### src/rtl/axi_coeff2data.sv
// Read-back responder for the 2D FIR coefficient bank: coefficients, status, checksum and ID
// through a fixed two-stage read pipeline, plus a 25-cycle coefficient checksum sweep.
module axi_coeff2data #(
   parameter logic [31:0] ID_VALUE = 32'h2DF1_0001
) (
   input  logic               microblaze_clk,
   input  logic               rst,
   input  logic [7:0]         rd_addr,
   input  logic               rd_en,
   output logic [31:0]        rd_data,
   output logic               rd_valid,
   input  logic signed [15:0] coeff00, coeff01, coeff02, coeff03, coeff04,
   input  logic signed [15:0] coeff10, coeff11, coeff12, coeff13, coeff14,
   input  logic signed [15:0] coeff20, coeff21, coeff22, coeff23, coeff24,
   input  logic signed [15:0] coeff30, coeff31, coeff32, coeff33, coeff34,
   input  logic signed [15:0] coeff40, coeff41, coeff42, coeff43, coeff44,
   input  logic               frame_done,
   input  logic               overflow,
   input  logic               csum_start
);

   typedef enum logic {IDLE, ACCUM} csumState_e;

   logic signed [15:0] coeffs [25];

   logic              s1Valid_q;
   logic [5:0]        s1Idx_q;
   logic [31:0]       rdData_q, readWord;
   logic              rdValid_q;
   logic [15:0]       frameCnt_q;
   logic              ovfSticky_q, ovfSticky_d;
   csumState_e        state_q, state_d;
   logic [4:0]        idx_q, idx_d;
   logic [20:0]       acc_q, acc_d;
   logic [20:0]       checksum_q, checksum_d;
   logic              csumValid_q, csumValid_d;
   logic              csumBusy;
   logic [20:0]       term;

   assign coeffs = '{coeff00, coeff01, coeff02, coeff03, coeff04,
                     coeff10, coeff11, coeff12, coeff13, coeff14,
                     coeff20, coeff21, coeff22, coeff23, coeff24,
                     coeff30, coeff31, coeff32, coeff33, coeff34,
                     coeff40, coeff41, coeff42, coeff43, coeff44};

   assign csumBusy = (state_q == ACCUM);
   assign rd_data  = rdData_q;
   assign rd_valid = rdValid_q;

   // Register content is taken from the stage-2 cycle, so the mux decodes the stage-1 index.
   always_comb begin
      readWord = 32'd0;
      if (s1Idx_q < 6'd25) begin
         readWord = {{16{coeffs[s1Idx_q[4:0]][15]}}, coeffs[s1Idx_q[4:0]]};
      end else begin
         case (s1Idx_q)
            6'd25:   readWord = {frameCnt_q, 13'd0, ovfSticky_q, csumValid_q, csumBusy};
            6'd26:   readWord = {{11{checksum_q[20]}}, checksum_q};
            6'd27:   readWord = ID_VALUE;
            default: readWord = 32'd0;
         endcase
      end
   end

   // A pending STATUS read clears the sticky bit on the edge that loads rd_data; a new overflow wins.
   always_comb begin
      ovfSticky_d = ovfSticky_q;
      if (s1Valid_q && (s1Idx_q == 6'd25)) begin
         ovfSticky_d = 1'b0;
      end
      if (overflow) begin
         ovfSticky_d = 1'b1;
      end
   end

   always_ff @(posedge microblaze_clk) begin
      if (rst) begin
         s1Valid_q   <= 1'b0;
         s1Idx_q     <= 6'd0;
         rdData_q    <= 32'd0;
         rdValid_q   <= 1'b0;
         frameCnt_q  <= 16'd0;
         ovfSticky_q <= 1'b0;
      end else begin
         s1Valid_q   <= rd_en;
         s1Idx_q     <= rd_addr[7:2];
         rdValid_q   <= s1Valid_q;
         if (s1Valid_q) begin
            rdData_q <= readWord;
         end
         if (frame_done) begin
            frameCnt_q <= frameCnt_q + 16'd1;
         end
         ovfSticky_q <= ovfSticky_d;
      end
   end

   always_ff @(posedge microblaze_clk) begin
      if (rst) begin
         state_q     <= IDLE;
         idx_q       <= 5'd0;
         acc_q       <= 21'd0;
         checksum_q  <= 21'd0;
         csumValid_q <= 1'b0;
      end else begin
         state_q     <= state_d;
         idx_q       <= idx_d;
         acc_q       <= acc_d;
         checksum_q  <= checksum_d;
         csumValid_q <= csumValid_d;
      end
   end

   always_comb begin
      state_d = state_q;
      case (state_q)
         IDLE:    if (csum_start) state_d = ACCUM;
         ACCUM:   if (idx_q == 5'd24) state_d = IDLE;
         default: state_d = IDLE;
      endcase
   end

   // Coefficients are sampled live during the sweep; 25 terms of 16 bits cannot overflow 21 bits.
   always_comb begin
      term        = {{5{coeffs[idx_q][15]}}, coeffs[idx_q]};
      idx_d       = idx_q;
      acc_d       = acc_q;
      checksum_d  = checksum_q;
      csumValid_d = csumValid_q;
      case (state_q)
         IDLE: begin
            if (csum_start) begin
               idx_d       = 5'd0;
               acc_d       = 21'd0;
               csumValid_d = 1'b0;
            end
         end
         ACCUM: begin
            acc_d = acc_q + term;
            idx_d = idx_q + 5'd1;
            if (idx_q == 5'd24) begin
               checksum_d  = acc_q + term;
               csumValid_d = 1'b1;
            end
         end
         default: ;
      endcase
   end

endmodule

### config.mk
export PLATFORM = ihp-sg13g2
export DESIGN_NAME = axi_coeff2data
export DESIGN_NICKNAME = d
export VERILOG_FILES = /design/src/rtl/axi_coeff2data.sv
export SDC_FILE = /design/constraint.sdc
export NUM_CORES = 1
export LEC_CHECK = 0
export BUFFER_PORTS_ARGS = -buffer_cell sg13g2_buf_2
export CELL_PAD_IN_SITES_DETAIL_PLACEMENT = 1
export CELL_PAD_IN_SITES_GLOBAL_PLACEMENT = 1
export CORE_MARGIN = 17
export CORE_UTILIZATION = 45
export DETAILED_ROUTE_END_ITERATION = 12
export GPL_TIMING_DRIVEN = 0
export PLACE_DENSITY = 0.87
export SYNTH_ARGS = -nofsm -noshare
export SYNTH_HDL_FRONTEND = slang
export SYNTH_SLANG_ARGS = --single-unit
### constraint.sdc
create_clock -name microblaze_clk -period 7.2 [get_ports microblaze_clk]
set_clock_uncertainty 0.1 [all_clocks]
set_input_delay 0.36 -clock microblaze_clk [delete_from_list [all_inputs] [get_ports microblaze_clk]]
set_output_delay 0.36 -clock microblaze_clk [all_outputs]
set_load 0.02 [all_outputs]
**Word-level counts from Yosys, hierarchy flattened**

Index checks and enable logic that the tools add are counted.

- Flip-flop bits (word level): 106
- Latch bits: 0
- Bits in writable memories: 0
- Memory bits (read-only): 0
- Input bits: 414
- Output and inout bits: 33
- Word-level logic and storage cells: 50
- Memories kept: 0

- Add/sub/neg operators: 3
- Multiply operators: 0
- Div/mod/pow operators: 0
- Magnitude comparators: 3
- Equal/unequal tests: 6
- Shift operators: 0
- Mux-type cells: 20
- Bitwise operators: 3
- Reduce and logical (&&, ||, !) cells: 4

Operator list:

| kind | count |
|---|---|
| 16-bit binary-select mux with 5-bit select | 2 |
| 32-bit one-hot mux with 3 select lines | 1 |
| 16-bit two-way mux | 4 |
| 21-bit one-hot mux with 2 select lines | 1 |
| 32-bit two-way mux | 1 |
| 21-bit adder | 1 |
| 21-bit two-way mux | 1 |
| 6-bit by 5-bit == test with 1-bit output (second input constant) | 3 |
| 16-bit by 1-bit adder with 16-bit output (second input constant) | 1 |
| 6-bit greater-or-equal comparator (second input constant) | 2 |
| 5-bit NOT with 6-bit output | 2 |
| 5-bit one-hot mux with 2 select lines | 1 |
| 6-bit by 5-bit less-than comparator with 1-bit output (second input constant) | 1 |
| 1-bit two-way mux | 6 |
| 5-bit by 1-bit adder with 5-bit output (second input constant) | 1 |
| 5-bit == test (second input constant) | 1 |
| 5-bit two-way mux | 1 |
| 1-bit one-hot mux with 2 select lines | 2 |
| 2-bit AND reduction | 2 |
| 2-bit by 1-bit != test with 1-bit output (second input constant) | 1 |
| 2-bit != test (second input constant) | 1 |
| 2-bit nonzero test | 1 |
| 1-bit logical AND | 1 |
| 1-bit NOT | 1 |

**Longest topological paths before layout**

Gate-level depths: netlist (run 1).

- Depth in word-level cells: 6
- Gate-level depth with buffers: 21
- Gate-level depth less buffers: 13

**Worst setup path after synthesis (run 1)**

Ideal clock, no wire load.

- Path kind: reg-to-reg
- Start: register idx_q[1]
- End: register checksum_q[16]
- Setup time: 124 ps
- Arrival: 2274 ps
- Data required time: 6976 ps
- Slack: 4701 ps
- Stages on the path, launching flop included: 20
- Path buffers: 6
- Clock period less this slack: 2499 ps
- Cells stage by stage: dfrbpq_1 -> buf_8 -> buf_4 -> mux4_1 -> and3_1 -> or4_1 -> a221oi_1 -> buf_1 -> nor4_1 -> or4_1 -> a21o_1 -> buf_4 -> o21ai_1 -> o21ai_1 -> buf_4 -> a221oi_1 -> buf_2 -> or3_1 -> nand3_1 -> a21oi_2

- Longest elaborated chain between the ends: 5
- Elaborated cells on any way between the ends: 7
- Those cells by class: 1 x add/sub; 1 x eq/ne; 3 x mux; 1 x bitwise; 1 x reduce/logical

Ends and longest elaborated chain:

| what | RTL line | source |
|---|---|---|
| from (decl) | 33 | `logic [4:0] idx_q, idx_d;` |
| from (signal assigned) | 107 | `idx_q <= idx_d;` |
| 5-bit NOT with 6-bit output (not written as such) | 125 | `term = {{5{coeffs[idx_q][15]}}, coeffs[idx_q]};` |
| 16-bit binary-select mux with 5-bit select | 125 |  |
| 16-bit two-way mux (not written as such) (2 in series) | 125 |  |
| 21-bit adder | 142 | `checksum_d = acc_q + term;` |
| to (signal assigned) | 109 | `checksum_q <= checksum_d;` |
| to (decl) | 35 | `logic [20:0] checksum_q, checksum_d;` |

Parallel ways exist; a longest one is shown, timed or not. The select of a mux whose other input is x is not followed.
A chain may end at the register's enable or synchronous reset.

**Final worst setup path (run 1)**

Ends and elaborated chain as after synthesis.

==> run metrics, run 1 <==
outcome=finished, violations left; failing checks=fanout limit; post-layout min period=4.654 ns; final core occ=0.5819; buffers added on ports=approximately 440; Setup-failing EPs final=0; Die Area=around 67,000 um2; Yosys reg bits=about 110; critical path class=reg2reg; CTS tree=done; FP Rows=~60; Max stage delay cell, worst path=buf_1; arrival time at the worst endpoint=about 4.7 ns; period utilization=0.6464; Synth Warn #=1; combinational family with the most area after synthesis=multiplexers; Metal3 Wirelength=44,220 um; DP Cell Count=1,949; WL final=100,200 um; Metal2 usage=0.4308; Mapped Avg Cell Area=approximately 18 um2; DRC viols=0; CTS buffer count=17; synth top area cells=mux4_1 (31%), dfrbpq_1 (23%), mux2_1 (7.2%); Ports=447; root buffer cell=buf_8; DR iter-0 viols=between 1,500 and 2,000; Post CTS Setup Buffer Count=0; via count=14,800; Psw=roughly 490 uW; Synth top area share=0.3140; CP Max Fanout=8; sequential power share=0.432; crit-path max cell delay=0.33 ns; critical path required time=about 7.3 ns; DR WL Metal4=between 10,000 and 15,000 um; GRT Total Usage=0.1910; CP top delay family=buffers and inverters; slew of the pin with the lowest slew margin=0.6151 ns; part of the power in the clock network=0.269; Final Non-Filler Cells=1,972; vias in the first global route=14,650; hold slack final=between 0.09 and 0.1 ns; main flop type after synthesis=dfrbpq_1; WL Metal2=about 43,000 um; HPWL Detailed=slightly below 90,000 um; Layout Area Growth over Synthesis=27.79%; routing usage on Metal4=0.04134; Yosys cell types=37; Critical Path End Type=flip-flop; area share of xor/xnor cells in the synthesized design=0.02482; Hold Buf Count CTS=0; grt ovf=0; placed cell area=roughly 28,000 um2; Finished Cell Area=between 20,000 and 30,000 um2; Die Y=between 200 and 300 um; simple-gate share of the synthesized area=0.1621; largest net degree at the start of global routing=17; WL/cell=between 50 and 60 um; internal power=around 1.4 mW; commonest cells in the synthesized netlist=mux4_1 (188), buf_1 (107), dfrbpq_1 (106); max_cap viols=0; ant diodes=0; share of layout cells above drive strength 1=0.2703; Compound-Gate Fraction of Synth Area=0.1124; PwrDens=66.31 nW/um2; most frequent cell after synthesis=mux4_1; count of pins over their slew limit=0; Hold WC Path Type=in2reg; Seq/Total Area, Yosys=0.2276; Highest Clock Rate=roughly 210 MHz; Max clock buf depth=2; CTS clk-pin slew, worst paths=about 0.03 ns; Final Hold Vio Count=0; # Taps=0; htree depth=4; Vias/cell=7.506; first-pass GRT wire length=about 140,000 um; Final GP Congestion=0.7397; Yosys top cell by area=mux4_1; pins over their fanout limit=1; GR Util Metal3=0.3035; nets=between 2,000 and 2,500; Worst-Skew Late Latency=roughly 0.31 ns; Die W=259.2 um; Starting Density=0.4553; drt pass-1 iters=5; Max-slew headroom=0.7547; initial antenna violation count=0; leakage=1293 nW; CTS sink count=~110; Place WS=~2.7 ns; RSZ-0062 raised after global routing=no; worst path buffer plus inverter count=16; switching part of the total=0.2528; Pwr Total=~1.9 mW; core footprint=between 50,000 and 60,000 um2; logic gate share of total power=0.299; post-CTS sizing=0; final antenna-violating net count=0; CP Launch Type=flip-flop; maximum VDD drop=approximately 3000 uV; synthesized netlist cell count=approximately 1,300; Fin Setup TNS=0 ns; most used cell along the critical path=buf_1; fraction of synthesized area in multiplexers=0.3856; Setup WS post-layout=2.546 ns; Most Crowded Layer GR=Metal2; Syn Std Cell Area=about 23,000 um2
-- power by group through the flow --
stage | logic (mW) | registers (mW) | clock network, mW
floorplan | 0.324 | 0.847 | 0
detailed placement | 0.556 | 0.843 | 0
CTS | 0.559 | 0.836 | 0.525
finish | 0.578 | 0.836 | 0.520
global placement | 0.520 | 0.842 | 0
global route | 0.602 | 0.837 | 0.544
-- kinds of logic (layout without fill, tap and decap cells) --
family,Yosys count,count (layout)
buf+inv,201,774
compound gates,248,248
mux,278,278
xor+xnor,39,39
simple gates,421,421
other cells,1,106
flops,106,106
-- layout by cell type (no fill, tap or decap) --
cell	synthesis	final
a221oi_1	30	30
buf_1	107	214
dfrbpq_1	106	106
buf_8	17	18
inv_4	1	1
and2_1	27	27
nand3_1	41	41
a21oi_2	3	3
xor2_1	10	10
tiehi	1	106
a21oi_1	67	67
inv_2	1	1
inv_1	28	34
xnor2_1	29	29
a21o_1	14	14
nor2_2	2	2
nor3_1	44	44
buf_4	19	19
nor2b_1	37	37
nor4_2	2	2
mux2_1	90	90
buf_2	25	468
or4_1	6	6
mux4_1	188	188
and3_1	10	10
or2_1	5	5
a22oi_1	47	47
or3_1	9	9
buf_16	3	19
o21ai_1	87	87
nand3b_1	7	7
nand2b_1	14	14
nand2_1	91	91
nand4_1	14	14
nor2_1	100	100
and4_1	6	6
nor4_1	6	6
-- state kept, by name, indices dropped and copies added, names as in the netlist --
| register | cells |
|---|---|
| rd_data | 32 |
| acc_q | 21 |
| checksum_q | 21 |
| frameCnt_q | 16 |
| s1Idx_q | 6 |
| idx_q | 5 |
| csumBusy | 1 |
| csumValid_q | 1 |
| ovfSticky_q | 1 |
| rd_valid | 1 |
| s1Valid_q | 1 |
-- worst register-to-register path: stages (launching register included) --
cell and delay [ns]:
dfrbpq_1 0.19, buf_8 0.10, buf_8 0.08, buf_1 0.31, buf_8 0.17, buf_1 0.32, buf_8 0.19, buf_1 0.29
buf_8 0.17, buf_1 0.27, buf_2 0.19, buf_1 0.33, mux2_1 0.19, a22oi_1 0.07, o21ai_1 0.12, buf_2 0.13
buf_1 0.15, a21o_1 0.14, buf_1 0.10, nand2b_1 0.10, nor2b_1 0.11, buf_2 0.13, and4_1 0.17, buf_1 0.11
or3_1 0.10, nand3_1 0.12, a21oi_2 0.09
-- final timing paths --
| path | from | endpoint | slack, ns | cells past startpoint |
|---|---|---|---|---|
| setup / recovery | idx_q[1] | checksum_q[16] | 2.55 | 26 |
| hold / removal | rd_addr[6] | s1Idx_q[4] | 0.1 | 2 |
| setup reg to reg | idx_q[1] | checksum_q[16] | 2.55 | 26 |
| hold reg to reg | checksum_q[20] | checksum_q[20] | 0.20 | 2 |
-- layout make-up --
type	count	area, um2
fill	3402	20950
multi-input combinational	986	15630
sequential	106	5193
timing repair buffer	550	4795
buffer	171	1816
tie	106	769.3
clock buffer	17	749.3
inverter	30	170.6
clock inverter	6	32.66
-- metal layers --
metal   up-vias  share of wire
Metal1     6463              -
Metal2     7206           0.43
Metal3     1072           0.44
Metal4       61           0.12
Metal5        -          0.011
(Power assumes the default switching activity.)
==> inputs of run 2 (changes only) <==
Settings changed: CORE_UTILIZATION 45 to 43, PLACE_DENSITY 0.87 to 0.83.
Clock period 7.2 ns to 4.4 ns, I/O delays scaled along.
==> run metrics, run 2 (synthesized netlist as in run 1, its figures left out) <==
Layout Area Growth over Synthesis=28.54%; Worst Setup SP=idx_q[1]; commonest cells after routing, fill and taps aside=buf_2 (472), buf_1 (210), mux4_1 (188), dfrbpq_1 (106), tiehi (106); Max clock buf depth=2; buffers added on ports=about 440; reg2reg end=checksum_q[17]; vias in the first global route=approximately 15,000; logic gate share of total power=0.298; initial antenna violation count=0; CTS sink count=about 110; most common cell after layout, fill and taps aside=buf_2; Hold WC Path Type=in2reg; pins over their fanout limit=1; Highest Clock Rate=around 230 MHz; switching part of the total=0.2543; RSZ-0062 raised after global routing=no; part of the power in the clock network=0.271; CTS buffer count=17; root buffer cell=buf_8; max FFs per register=32; GRT Total Usage=0.1838; Vias/cell=about 7.4; Critical Path End Type=flip-flop; Worst-Skew Late Latency=between 0.3 and 0.4 ns; Reg2Reg Depth=26; first-pass GRT wire length=~140,000 um; nets=2,392; final core occ=0.5623; max_cap viols=0; maximum VDD drop=6209 uV; Final GP Congestion=0.7113; arrival time at the worst endpoint=4.37 ns; Psw=a little over 800 uW; Setup-failing EPs final=0; Ports=447; DR iter-0 viols=between 1,000 and 1,500; DRC viols=0; # Taps=0; FP Rows=60; grt ovf=0; Place WS=-0.2148 ns; Die Area=around 70,000 um2; share of layout cells above drive strength 1=0.2709; Starting Density=0.4375; CTS clk-pin slew, worst paths=approximately 0.03 ns; post-layout min period=approximately 4.3 ns; Die Y=about 260 um; core footprint=between 50,000 and 60,000 um2; leakage=around 1400 nW; Post CTS Setup Buffer Count=0; RR Startpoint=idx_q[1]; count of pins over their slew limit=0; Die W=between 200 and 300 um; Critical Path Sink=checksum_q[17]; critical path required time=4.47 ns; WL final=100,300 um; slew of the pin with the lowest slew margin=between 0.6 and 0.7 ns; Setup WS post-layout=about 0.099 ns; largest net degree at the start of global routing=17; reg2reg setup slack=0.1 ns; via count=about 15,000; HPWL Detailed=approximately 87,000 um; Fin Setup TNS=0 ns; htree depth=4; Max-slew headroom=0.7327; period utilization=0.9774; CP Max Fanout=8; WL/cell=slightly above 50 um; internal power=between 2 and 2.5 mW; final antenna-violating net count=0; failing checks=fanout limit; Final Hold Vio Count=0; drt pass-1 iters=5; PwrDens=about 110 nW/um2; CTS tree=done; critical path class=reg2reg; CP Launch Type=flip-flop; outcome=finished, violations left; sequential power share=0.431; ant diodes=0
[run 2: cell type report]
type                    count  area, um2
fillers                  3556      22820
multi-input cells         986      15630
tie cells                 106      769.3
inverters                  30      170.6
repair buffers            560       4966
flip-flops and latches    106       5193
plain buffers             171       1816
clock buffers              17      749.3
clock inverters             6      32.66
[run 2: worst min-delay path by stage]
stage,cells past startpoint,slack (ns),start,endpoint
6_report,4,0.11,csum_start,csumValid_q
3_3_place_gp,2,0.19,acc_q[3],acc_q[3]
4_1_cts,2,0.01,rst,rd_valid
3_5_place_dp,2,0.19,checksum_q[2],checksum_q[2]
2_1_floorplan,2,0.17,checksum_q[20],checksum_q[20]
5_1_grt,4,0.05,csum_start,csumValid_q
[run 2: power by group through the flow]
stage                     logic, mW  registers (mW)  clock network [mW]
after floorplan               0.530            1.39                   0
after global placement        0.856            1.38                   0
after detailed placement      0.910            1.38                   0
after CTS                     0.919            1.37               0.866
after global routing          0.995            1.37               0.911
final                         0.948            1.37               0.861
[run 2: metal layers]
metal	wire, um	track usage	share of wire
Metal2	42080	0.3999	0.42
Metal3	46460	0.3097	0.46
Metal4	10800	0.03349	0.11
Metal5	1007	0.003026	0.010
[run 2: critical path: stages, from the launching register on]
cell      delay (ns)
dfrbpq_1        0.19
buf_8           0.10
buf_8           0.08
buf_2           0.18
buf_8           0.13
buf_2           0.21
buf_8           0.14
buf_1           0.29
buf_8           0.17
buf_1           0.30
buf_2           0.22
buf_2           0.21
mux2_1          0.21
a22oi_1         0.10
o21ai_1         0.15
buf_2           0.12
buf_1           0.13
a21o_1          0.14
buf_1           0.09
nand2b_1        0.12
nor2b_1         0.09
buf_2           0.11
a221oi_1        0.16
buf_2           0.13
or3_1           0.09
nand3_1         0.11
a21oi_1         0.12
[run 2: through the flow]
stage	std cells	hold WS [ns]	area (um2)	power (mW)
floorplan	1399	0.1733	23570	1.916
global placement	1842	0.1880	27590	2.235
detailed placement	1949	0.1931	28370	2.291
CTS	1981	0.009662	29300	3.153
global route	1982	0.05308	29320	3.274
finish	1982	0.1106	29320	3.177
[run 2: timing repair]
action / in CTS / in global routing
endpoints found under the setup margin: 12 / 11
hold endpoints to repair: 9 / 1
gates resized for setup: 2 / 2
hold buffers: 9 / 1
